### src/rtl/serializer_with_counter.sv
// serializer_with_counter: frames a stream of parallel words onto a serial line.
// A frame is one start bit and then DATA_LENGTH data bits, sent LSB first.
// Each word is WORD_SIZE bits wide. RCO asks the source for the next word one
// cycle before that word is needed. The final word may be truncated.
module serializer_with_counter #(
  parameter int unsigned DATA_LENGTH = 16,
  parameter int unsigned WORD_SIZE   = 8,
  parameter logic        START_BIT   = 1'b0,
  parameter logic        IDLE_BIT    = 1'b1
) (
  input  logic                 clock,
  input  logic                 reset,
  input  logic                 start,
  input  logic [WORD_SIZE-1:0] data_in,
  output logic                 data_out,
  output logic                 busy,
  output logic                 RCO,
  output logic                 done
);

  // Counter widths are kept at least one bit, so that degenerate parameters still elaborate.
  localparam int unsigned BIT_W = (WORD_SIZE > 1) ? $clog2(WORD_SIZE) : 1;
  localparam int unsigned CNT_W = (DATA_LENGTH > 1) ? $clog2(DATA_LENGTH) : 1;

  localparam logic [BIT_W-1:0] BIT_LAST = BIT_W'(WORD_SIZE - 1);
  localparam logic [BIT_W-1:0] BIT_ONE  = BIT_W'(1);
  localparam logic [BIT_W-1:0] BIT_ZERO = {BIT_W{1'b0}};
  localparam logic [CNT_W-1:0] CNT_LAST = CNT_W'(DATA_LENGTH - 1);
  localparam logic [CNT_W-1:0] CNT_ONE  = CNT_W'(1);
  localparam logic [CNT_W-1:0] CNT_ZERO = {CNT_W{1'b0}};

  typedef enum logic [1:0] {
    ST_IDLE  = 2'd0,
    ST_START = 2'd1,
    ST_DATA  = 2'd2
  } state_t;

  state_t               state_q, state_d;
  logic [WORD_SIZE-1:0] shreg_q, shreg_d;
  logic [BIT_W-1:0]     bit_cnt_q, bit_cnt_d;
  logic [CNT_W-1:0]     data_cnt_q, data_cnt_d;
  logic                 data_out_q, data_out_d;
  logic                 rco_q, rco_d;
  logic                 done_q, done_d;
  logic                 last_bit_s;
  logic                 word_end_s;

  // Next-state logic: sequencing, word reload on RCO and the two bit counters.
  always_comb begin
    state_d    = state_q;
    shreg_d    = shreg_q;
    bit_cnt_d  = bit_cnt_q;
    data_cnt_d = data_cnt_q;
    last_bit_s = (data_cnt_q == CNT_LAST);
    word_end_s = (bit_cnt_q == BIT_LAST);
    case (state_q)
      ST_IDLE: begin
        if (start) begin
          state_d    = ST_START;
          shreg_d    = data_in;
          bit_cnt_d  = BIT_ZERO;
          data_cnt_d = CNT_ZERO;
        end else begin
          state_d = ST_IDLE;
        end
      end
      ST_START: begin
        state_d = ST_DATA;
      end
      ST_DATA: begin
        if (last_bit_s) begin
          // The final bit ends the frame. data_in is ignored here, even on a word boundary.
          state_d    = ST_IDLE;
          bit_cnt_d  = BIT_ZERO;
          data_cnt_d = CNT_ZERO;
        end else begin
          data_cnt_d = data_cnt_q + CNT_ONE;
          if (word_end_s) begin
            // The next word replaces the shift when the current word's last bit leaves.
            bit_cnt_d = BIT_ZERO;
            shreg_d   = data_in;
          end else begin
            bit_cnt_d = bit_cnt_q + BIT_ONE;
            shreg_d   = shreg_q >> 1;
          end
        end
      end
      default: begin
        state_d    = ST_IDLE;
        shreg_d    = {WORD_SIZE{1'b0}};
        bit_cnt_d  = BIT_ZERO;
        data_cnt_d = CNT_ZERO;
      end
    endcase
  end

  // Output decode is taken from the next-state values, so each output is a flop of its own.
  always_comb begin
    data_out_d = IDLE_BIT;
    rco_d      = 1'b0;
    done_d     = 1'b0;
    case (state_d)
      ST_IDLE: begin
        data_out_d = IDLE_BIT;
      end
      ST_START: begin
        data_out_d = START_BIT;
      end
      ST_DATA: begin
        data_out_d = shreg_d[0];
        rco_d      = (bit_cnt_d == BIT_LAST);
        done_d     = (data_cnt_d == CNT_LAST);
      end
      default: begin
        data_out_d = IDLE_BIT;
      end
    endcase
  end

  // State and output registers. Reset aborts any frame at once and forces the idle line level.
  always_ff @(posedge clock or posedge reset) begin
    if (reset) begin
      state_q    <= ST_IDLE;
      shreg_q    <= {WORD_SIZE{1'b0}};
      bit_cnt_q  <= BIT_ZERO;
      data_cnt_q <= CNT_ZERO;
      data_out_q <= IDLE_BIT;
      rco_q      <= 1'b0;
      done_q     <= 1'b0;
    end else begin
      state_q    <= state_d;
      shreg_q    <= shreg_d;
      bit_cnt_q  <= bit_cnt_d;
      data_cnt_q <= data_cnt_d;
      data_out_q <= data_out_d;
      rco_q      <= rco_d;
      done_q     <= done_d;
    end
  end

  // busy is high through the whole frame. In idle it follows start directly, to acknowledge the request at once.
  always_comb begin
    if (state_q != ST_IDLE) begin
      busy = 1'b1;
    end else begin
      busy = start;
    end
  end

  assign data_out = data_out_q;
  assign RCO      = rco_q;
  assign done     = done_q;

endmodule

### config.mk
export PLATFORM = asap7
export DESIGN_NAME = serializer_with_counter
export DESIGN_NICKNAME = d
export VERILOG_FILES = /design/src/rtl/serializer_with_counter.sv
export SDC_FILE = /design/constraint.sdc
export NUM_CORES = 1
export LEC_CHECK = 0
export BUFFER_PORTS_ARGS = -buffer_cell BUFx2_ASAP7_75t_R
export CAP_MARGIN = 25
export CORE_UTILIZATION = 56
export CORNER = BC
export CTS_CLUSTER_SIZE = 28
export DETAILED_ROUTE_END_ITERATION = 16
export PLACE_DENSITY = 0.79
export SYNTH_ARGS = -nofsm -noshare
export SYNTH_HDL_FRONTEND = slang
export SYNTH_SLANG_ARGS = --single-unit
### constraint.sdc
# times in ps, capacitances in fF
create_clock -name clock -period 355 [get_ports clock]
set_input_delay 17.75 -clock clock [delete_from_list [all_inputs] [get_ports clock]]
set_output_delay 17.75 -clock clock [all_outputs]
set_load 5 [all_outputs]
==> metrics.txt, run 1 <==
status completed; top cells by area, synth DFFASRHQNx1, AO32x1, INVx1; fin nets 161; Clk Latency, worst-skew pair between 30 and 40 ps; YS warnings 1; I/O Buffers 14; routability congestion estimate 0.508; setup TNS 0 ps; required time at the worst-slack endpoint 377 ps; final wirelength approximately 280 µm; H-tree lvl count 1; Synth top area share between 40% and 50%; diodes inserted 0; GR peak layer M3; vias in the first global route approximately 1100; setup slack, reg-to-reg 157 ps; Worst-Margin Slew 123 ps; Fin. Hold Viols 0; Core ar. 27.1 µm²; Pwr Density 21000 mW/mm²; grt total ovfl 0; share of post-route cells with drive strength above 1 a little over a third; Initial Utilization 59.5%; post-detailed-route wirelength per cell 1.48 µm; Seq pwr share 37.8%; boundary pin count 15; fraction of power consumed by combinational cells 49.8%; Max-Cap Viols 0; hold_sp data_in[7]; Worst Path Max Fanout 9; DR vias 1193; sequential-to-total area share from yosys stat a little under half; Setup Skew 2.68 ps; crit path launch type flop; Hold Path Depth 3; hpwl dp 206 µm; Placement Rows 19; fin. max-slew vios 0; Synth-to-Final Area Change 19.2%; NetSw around 0.16 mW; post-cts resize count 0; minimum clock period 198 ps; Worst R2R Start state_q[0]; worst min-delay path category input pin to flop; grt M2 use 14.1%; post-synth top area cell DFFASRHQNx1; most instantiated cells after synthesis DFFASRHQNx1, INVx1, AO32x1; Fill cells about 150; CTS tree built; Crit Path Category flop to flop; Async SR Flop Fraction between 90% and 100%; Post-DP Area 18.7 µm²; Tot GR Track Use 6.69%; grt M4 use 1.68%; TritonCTS Buffers 3; largest net degree at the start of global routing 21; Pre-Repair DR Iteration Count 2; Worst R2R End shreg_q[3]; average vias per placed instance approximately 6.4; Worst Hold End shreg_q[7]; Sink Count 20; Register-to-Register Path Depth 4; syn_area_per_cell 0.143 µm²; endpoints failing setup 0; GR Util M3 between 10% and 20%; Arr. time, crit path 220 ps; RSZ-0062 raised after global routing no; Multi-input gate area 7.01 µm²; Bufs on Longest Clock Path 2; Antenna Nets Post-Route 0; DR DRC count 0; Clock Pin Slew Worst Setup and Hold Paths between 20 and 30 ps; Syn Std Cell Area about 16 µm²; DIE AREA between 50 and 60 µm²; first-pass GRT wire length ~450 µm; Sw Ratio 38.4%; DRT iter0 DRCs 27; worst hold slack 5.17 ps; Clock power frac 12.4%; VDD IR-drop max 9.75 mV; Internal Dissipation 0.249 mW; Synth cell types 29; ys flop type DFFASRHQNx1; FF/Latch Area 7.58 µm²; Slew HR 61.4%; Core Util, Final 70.8%; root buffer cell BUFx2; #FFs+latches synth 20; fin crit share a little under three fifths; crit path capture type flop; Power, Total 0.405 mW; die width between 7 and 8 µm; Leak roughly 8.5 nW; Max Fclk 5040 MHz; fin area 19.2 µm²; Die Ht roughly 7.4 µm; Mapped Cells 113
==> power groups by stage <==
stage          registers, mW  clock network, mW  logic [mW]
2_1_floorplan          0.149                  0       0.193
3_3_place_gp           0.155                  0       0.198
3_5_place_dp           0.156                  0       0.200
4_1_cts                0.153             0.0511       0.201
5_1_grt                0.155             0.0526       0.210
6_report               0.153             0.0502       0.201
==> cell type report <==
class                           instances  area share [%]
Sequential cell                        20            39.4
Clock buffer                            4            2.05
Timing Repair Buffer                   16            6.07
Inverter                               23            5.69
Multi-Input combinational cell         66            36.5
Tap cell                               38            5.76
Tie cell                               20            4.55
==> how the worst max path moves through the flow <==
stage / slack (ps) / from / end / cells after the start
finish: 157 / state_q[0] / shreg_q[3] / 4
detailed placement: 163 / state_q[0] / shreg_q[6] / 4
CTS: 158 / state_q[0] / shreg_q[6] / 4
floorplan: 183 / data_cnt_q[0] / data_out / 5
global placement: 166 / state_q[0] / shreg_q[2] / 4
global route: 153 / state_q[0] / shreg_q[6] / 4
==> metrics by stage <==
step / setup WS (ps) / instances
floorplan: 183 / 132
global placement: 166 / 181
detailed placement: 163 / 181
CTS: 158 / 187
global route: 153 / 187
finish: 157 / 187
==> repair_timing <==
item	4_1_cts	5_1_grt
hold endpoints to repair	2	0
hold buffers	2	0
setup endpoints to repair	0	0
setup buffers	0	0
==> cells in the final DEF, fill, tap and decap left out, drive strengths merged <==
cell,Yosys,final
TIEHI,1,20
AO21,8,8
AND2,2,2
OR4,1,1
INV,23,23
DFFASRHQN,20,20
AND3,9,9
XOR2,1,1
OA21,8,8
OA33,1,1
NOR2,1,1
NAND2,2,2
OAI21,1,1
OA22,5,5
OR2,6,6
AND4,3,3
BUF,3,20
AO221,1,1
AOI21,2,2
OR3,4,4
AO32,10,10
NOR3,1,1
==> critical path, stage by stage (launching register included) <==
cell         delay (ps)
DFFASRHQNx1          64
INVx2                22
OR3x1                45
NAND2x1              31
OA22x2               23
==> per-layer routing <==
layer  routed length, µm  share of wire (%)
M2                   100                 36
M7                     0                  0
M4                    22                7.9
M5                    11                4.0
M6                     0                  0
M3                   144                 52
==> flip-flops by register name (all words and copies together), names as in the netlist <==
signal / count
bit_cnt_q: 3
data_cnt_q: 4
shreg_q: 8
done: 1
state_q: 2
data_out: 1
RCO: 1
==> kinds of logic after synthesis <==
group | after synthesis | synth area share, %
other | 1 | 0.271
flip-flops | 20 | 47.0
AND/OR/NAND/NOR | 29 | 17.3
XOR/XNOR | 1 | 0.994
AO/OA/AOI/OAI | 36 | 25.2
buffers and inverters | 26 | 9.30
Power figures use the tool's default switching activity.
==> run 2: changes to the inputs <==
- ABC_AREA: unset -> 1
- CORE_UTILIZATION: 56 -> 52
- PLACE_DENSITY: 0.79 -> 0.76
- clock period: 355 -> 180 ps (I/O delays scaled with it)
==> metrics.txt, run 2 <==
Max-Cap Viols 0 (unchanged); Async SR Flop Fraction 100% (unchanged); most instantiated cells after synthesis INVx1, DFFASRHQNx1, NAND2x1, AO21x1, NOR2x1; sequential-to-total area share from yosys stat 42.0% (-5.0 points); Clock Pin Slew Worst Setup and Hold Paths 26 ps (about the same); most frequent cell after synthesis INVx1; fin nets 203 (+26%); CTS tree built; Worst-Margin Slew 53.4 ps (-70.0 ps); required time at the worst-slack endpoint 171 ps (-206 ps); Syn Std Cell Area 18.1 µm² (+12%); M2 Wirelength 116 µm (+16%); Synth-to-Final Area Change 25.4%; I/O Buffers 14 (unchanged); crit path launch type flop; Mapped Cells 139 (+23%); first-pass GRT wire length 505 µm (+11%); Pwr Density 37700 mW/mm² (+79%); Antenna Nets Post-Route 0 (unchanged); Slew HR 83.3% (+22 points); Setup Skew 3.05 ps (+0.365 ps); postcts setup bufs 0 (unchanged); RSZ-0062 raised after global routing no; final wirelength 299 µm (+7.9%); Clk Latency, worst-skew pair 35 ps (about the same); commonest non-fill, non-tap cell in the layout BUFx2; Fin. Hold Viols 0 (unchanged); average vias per placed instance 5.44 (-15%); most frequent cells in the layout BUFx2, INVx1, DFFASRHQNx1, TIEHIx1, NAND2x1; Core ar. 33.1 µm² (+22%); Arr. time, crit path 161 ps (-59 ps); M3 Wirelength 151 µm (+4.9%); Tot GR Track Use 6.48% (-0.21 points); crit path capture type output pin; grt total ovfl 0 (unchanged); top cells by area, synth DFFASRHQNx1, NAND2x1, AOI21x1; share of post-route cells with drive strength above 1 31.4% (-4.2 points); Leak 10.9 nW (+28%); M4 routed WL 21 µm (-4.5%); Top reg by flops shreg_q; Fill cells 198 (+36%); Crit Path Category flop to output pin; H-tree lvl count 1 (unchanged); fin. max-slew vios 0 (unchanged); diodes inserted 0 (unchanged); Worst Path Max Fanout 5 (-4); Sink Count 20 (unchanged); vias in the first global route 1211 (+13%); Initial Utilization 54.6% (-4.9 points); DIE AREA 62.3 µm² (+15%); DR vias 1268 (+6.3%); Power, Total 0.853 mW (+110%); Max Fclk roughly 6000 MHz; syn_area_per_cell 0.130 µm² (-9.1%); setup TNS 0 ps (unchanged); endpoints failing setup 0 (unchanged); VDD IR-drop max 19.1 mV (+95%); routability congestion estimate 0.474 (-6.7%); DR DRC count 0 (unchanged); YS warnings 1 (unchanged); Die Ht 7.89 µm (+7.1%); post-synth top area cell DFFASRHQNx1; Synth top area share 42.0% (-5.0 points); setup slack, reg-to-reg 12 ps (-144 ps); Bufs on Longest Clock Path 2 (unchanged); status completed; fin crit share 94.5%; Synth cell types 26 (-10%); worst min-delay path category input pin to flop; boundary pin count 15 (unchanged); Pre-Repair DR Iteration Count 2 (unchanged); top flop regs shreg_q: 8 flops, data_cnt_q: 4 flops, bit_cnt_q: 3 flops; #FFs+latches synth 20 (unchanged); post-detailed-route wirelength per cell 1.28 µm (-13%); Placement Rows 21 (+2); Multi-input gate area 8.89 µm² (+27%); die width 7.89 µm (+7.1%); FF/Latch Area 7.58 µm² (unchanged); largest net degree at the start of global routing 14 (-33%); TritonCTS Buffers 3 (unchanged); max reg flops 8 (unchanged); minimum clock period approximately 170 ps; DRT iter0 DRCs 23 (-15%); root buffer cell BUFx2; ys flop type DFFASRHQNx1; hpwl dp 233 µm (+13%)
## run 2: cell count changes after synthesis, sizes merged, moves of 4 or more
| cell | delta |
|---|---|
| AO32 | -10 |
| AND2 | +4 |
| OA21 | -5 |
| INV | +5 |
| NOR2 | +11 |
| AO21 | +5 |
| OA22 | -5 |
| AOI21 | +8 |
| NAND2 | +19 |
## run 2: timing repair
| item | 4_1_cts | 5_1_grt |
|---|---|---|
| hold buffers | 11 | 0 |
| hold endpoints to repair | 15 | 0 |
| gates resized for setup | 0 | 0 |
## run 2: worst paths after layout
check | from | end | cells after the start
worst max-delay path | state_q[0] | busy | 3
min in group asynchronous | reset | state_q[0] | 4
worst max register to register | state_q[0] | done | 7
worst min-delay path | data_in[0] | data_out | 5
max in group asynchronous | reset | data_cnt_q[1] | 5
worst min register to register | data_cnt_q[2] | data_cnt_q[2] | 1
## run 2: cell type report
class / count / share of cell area [%]
clock buffers: 4 / 1.74
tie cells: 20 / 3.87
repair buffers: 31 / 10.4
flip-flops and latches: 20 / 33.5
well taps: 42 / 5.41
inverters: 28 / 5.80
multi-input cells: 88 / 39.3
## run 2: cells by family after synthesis
family          count (synthesis)  share of synthesized area (%)
other cells                     1                          0.242
flops                          20                           42.0
xor+xnor                        2                           1.78
buf+inv                        30                           8.48
simple gates                   53                           27.9
compound gates                 33                           19.6
## run 2: per-stage QoR
| stage | area (µm²) | hold slack [ps] | setup WS, ps | util [%] | instances |
|---|---|---|---|---|---|
| detailed placement | 21.4 | 18.7 | 16.5 | 64.8 | 218 |
| floorplan | 18.9 | 10.9 | 13.5 | - | 158 |
| global route | 22.6 | 3.35 | 5.53 | 68.4 | 233 |
| finish | 22.6 | 3.73 | 9.84 | 68.4 | 233 |
| CTS | 22.6 | 3.36 | 10.6 | 68.4 | 233 |
| global placement | 21.4 | 18.6 | 17.8 | 64.8 | 218 |
## run 2: worst max-delay path, stage by stage (launching register included)
cell,delay (ps)
DFFASRHQNx1,62
INVx2,15
OR3x2,28
BUFx2,20
## run 2: layer usage
metal | vias up | part of all wire, % | track usage (%)
M7 | - | 0 | 0
M1 | 518 | - | -
M2 | 689 | 39 | 14.6
M6 | 0 | 0 | 0
M3 | 47 | 51 | 13.1
M5 | 0 | 3.0 | 2.16
M4 | 14 | 7.0 | 1.94
## run 2: power breakdown
group / leakage [nW] / switching, mW / internal [mW]
sequential: 2.18 / 0.0481 / 0.226
clock: 0.283 / 0.0521 / 0.0476
combinational: 8.45 / 0.282 / 0.197
total: 10.9 / 0.382 / 0.472
==> run 3: changes to the inputs <==
- CORE_MARGIN: unset -> 1
- MAX_ROUTING_LAYER: unset -> M5
==> metrics.txt, run 3 (synthesis results as in run 2) <==
Top reg by flops shreg_q; Max-Cap Viols 0 (unchanged); most frequent cells in the layout BUFx2, INVx1, DFFASRHQNx1, TIEHIx1, NAND2x1; boundary pin count 15 (unchanged); Bufs on Longest Clock Path 2 (unchanged); VDD IR-drop max 18.3 mV (-4.2%); grt total ovfl 0 (unchanged); root buffer cell BUFx2; Worst R2R End shreg_q[7]; vias in the first global route 1230 (+1.6%); Slew HR 83.7% (+0.35 points); RSZ-0062 raised after global routing no; routability congestion estimate 0.504 (+6.3%); commonest non-fill, non-tap cell in the layout BUFx2; pre-CTS setup slack 17.3 ps (+0.819 ps); Pwr Density 37700 mW/mm² (about the same); final wirelength 298 µm (-0.33%); crit path cell chain INVx2 -> OR3x2 -> BUFx2; worst min-delay path category input pin to flop; DR DRC count 0 (unchanged); DRT iter0 DRCs 16 (-30%); Clock Pin Slew Worst Setup and Hold Paths 26 ps (about the same); Placement Rows 21 (unchanged); endpoints failing setup 0 (unchanged); Initial Utilization 54.6% (unchanged); Core ar. 33.1 µm² (unchanged); cts hold-fix bufs 11 (unchanged); max incr delay on CP 62 ps (about the same); share of post-route cells with drive strength above 1 31.4% (unchanged); TritonCTS Buffers 3 (unchanged); Clk Latency, worst-skew pair 35 ps (about the same); Crit Path Category flop to output pin; crit path launch type flop; status completed; diodes inserted 0 (unchanged); setup TNS 0 ps (unchanged); Worst Path Max Fanout 5 (unchanged); Max Fclk 5890 MHz (+0.19%); Tot GR Track Use 8.74% (+2.3 points); CTS tree built; post-cts resize count 0 (unchanged); minimum clock period 170 ps (-0.326 ps); Worst R2R Start state_q[1]; fin crit share 94.4% (-0.18 points); DR vias 1254 (-1.1%); Sink Count 20 (unchanged); critical path's slowest cell DFFASRHQNx1; crit path capture type output pin; required time at the worst-slack endpoint 171 ps (about the same); Die Ht 7.89 µm (unchanged); Register-to-Register Path Depth 6 (-1); largest net degree at the start of global routing 14 (unchanged); Fin. Hold Viols 0 (unchanged); average vias per placed instance 5.38 (-1.1%); crit path from state_q[0]; fin. max-slew vios 0 (unchanged); Pre-Repair DR Iteration Count 2 (unchanged); postcts setup bufs 0 (unchanged); setup slack, reg-to-reg 12 ps (about the same); fin nets 203 (unchanged); max reg flops 8 (unchanged); Arr. time, crit path 161 ps (about the same); hpwl dp 233 µm (+0.21%); H-tree lvl count 1 (unchanged); DIE AREA 62.3 µm² (unchanged); Antenna Nets Post-Route 0 (unchanged); Leak 10.9 nW (unchanged); Worst-Margin Slew 52.3 ps (-1.11 ps); I/O Buffers 14 (unchanged); post-detailed-route wirelength per cell 1.28 µm (-0.33%); die width 7.89 µm (unchanged); Setup Skew 2.92 ps (-0.124 ps); Critical Path End busy; first-pass GRT wire length 512 µm (+1.4%); Synth-to-Final Area Change 25.4% (unchanged); top flop regs shreg_q: 8 flops, data_cnt_q: 4 flops, bit_cnt_q: 3 flops; Final WS setup 10.2 ps (+0.326 ps)
==> run 3: final cells by class <==
class | count | area, µm²
Tie cell | 20 | 0.875
Multi-Input combinational cell | 88 | 8.89
Inverter | 28 | 1.31
Tap cell | 42 | 1.22
Sequential cell | 20 | 7.58
Clock buffer | 4 | 0.394
Timing Repair Buffer | 31 | 2.35
Fill cell | 175 | 10.4
==> run 3: worst min path at each step <==
| stage | startpoint | cells after the start | to |
|---|---|---|---|
| 3_3_place_gp | reset | 2 | shreg_q[4] |
| 2_1_floorplan | data_in[7] | 1 | shreg_q[7] |
| 5_1_grt | data_in[0] | 5 | data_out |
| 3_5_place_dp | reset | 2 | shreg_q[4] |
| 4_1_cts | data_in[0] | 5 | data_out |
| 6_report | data_in[0] | 5 | data_out |
==> run 3: power by group <==
group	total [mW]	switching (mW)	internal (mW)
clock network	0.100	0.0524	0.0476
registers	0.275	0.0483	0.226
logic	0.479	0.281	0.197
==> run 3: per-stage QoR <==
step                      util, %  total power, mW  area (µm²)  std cells  hold WS [ps]
after floorplan                 -            0.688        18.9        158          10.9
after global placement       64.8            0.746        21.4        218          18.6
after detailed placement     64.8            0.753        21.4        218          18.6
after CTS                    68.4            0.857        22.6        233          3.09
after global routing         68.4            0.886        22.6        233          4.00
final                        68.4            0.854        22.6        233          3.31
==> run 3: critical path, delay by kind of cell (launching register included) <==
family / cells / cell delay [ps]
DFF: 1 / 62
buffers and inverters: 2 / 35
and+or+nand+nor: 1 / 28
==> run 3: per-layer routing <==
layer | routed length [µm] | GRT usage, % | part of all wire [%]
M4 | 17 | 1.53 | 5.7
M5 | 13 | 2.74 | 4.4
M2 | 118 | 15.1 | 40
M3 | 149 | 13.4 | 50
M6 | 0 | - | 0
M7 | 0 | - | 0
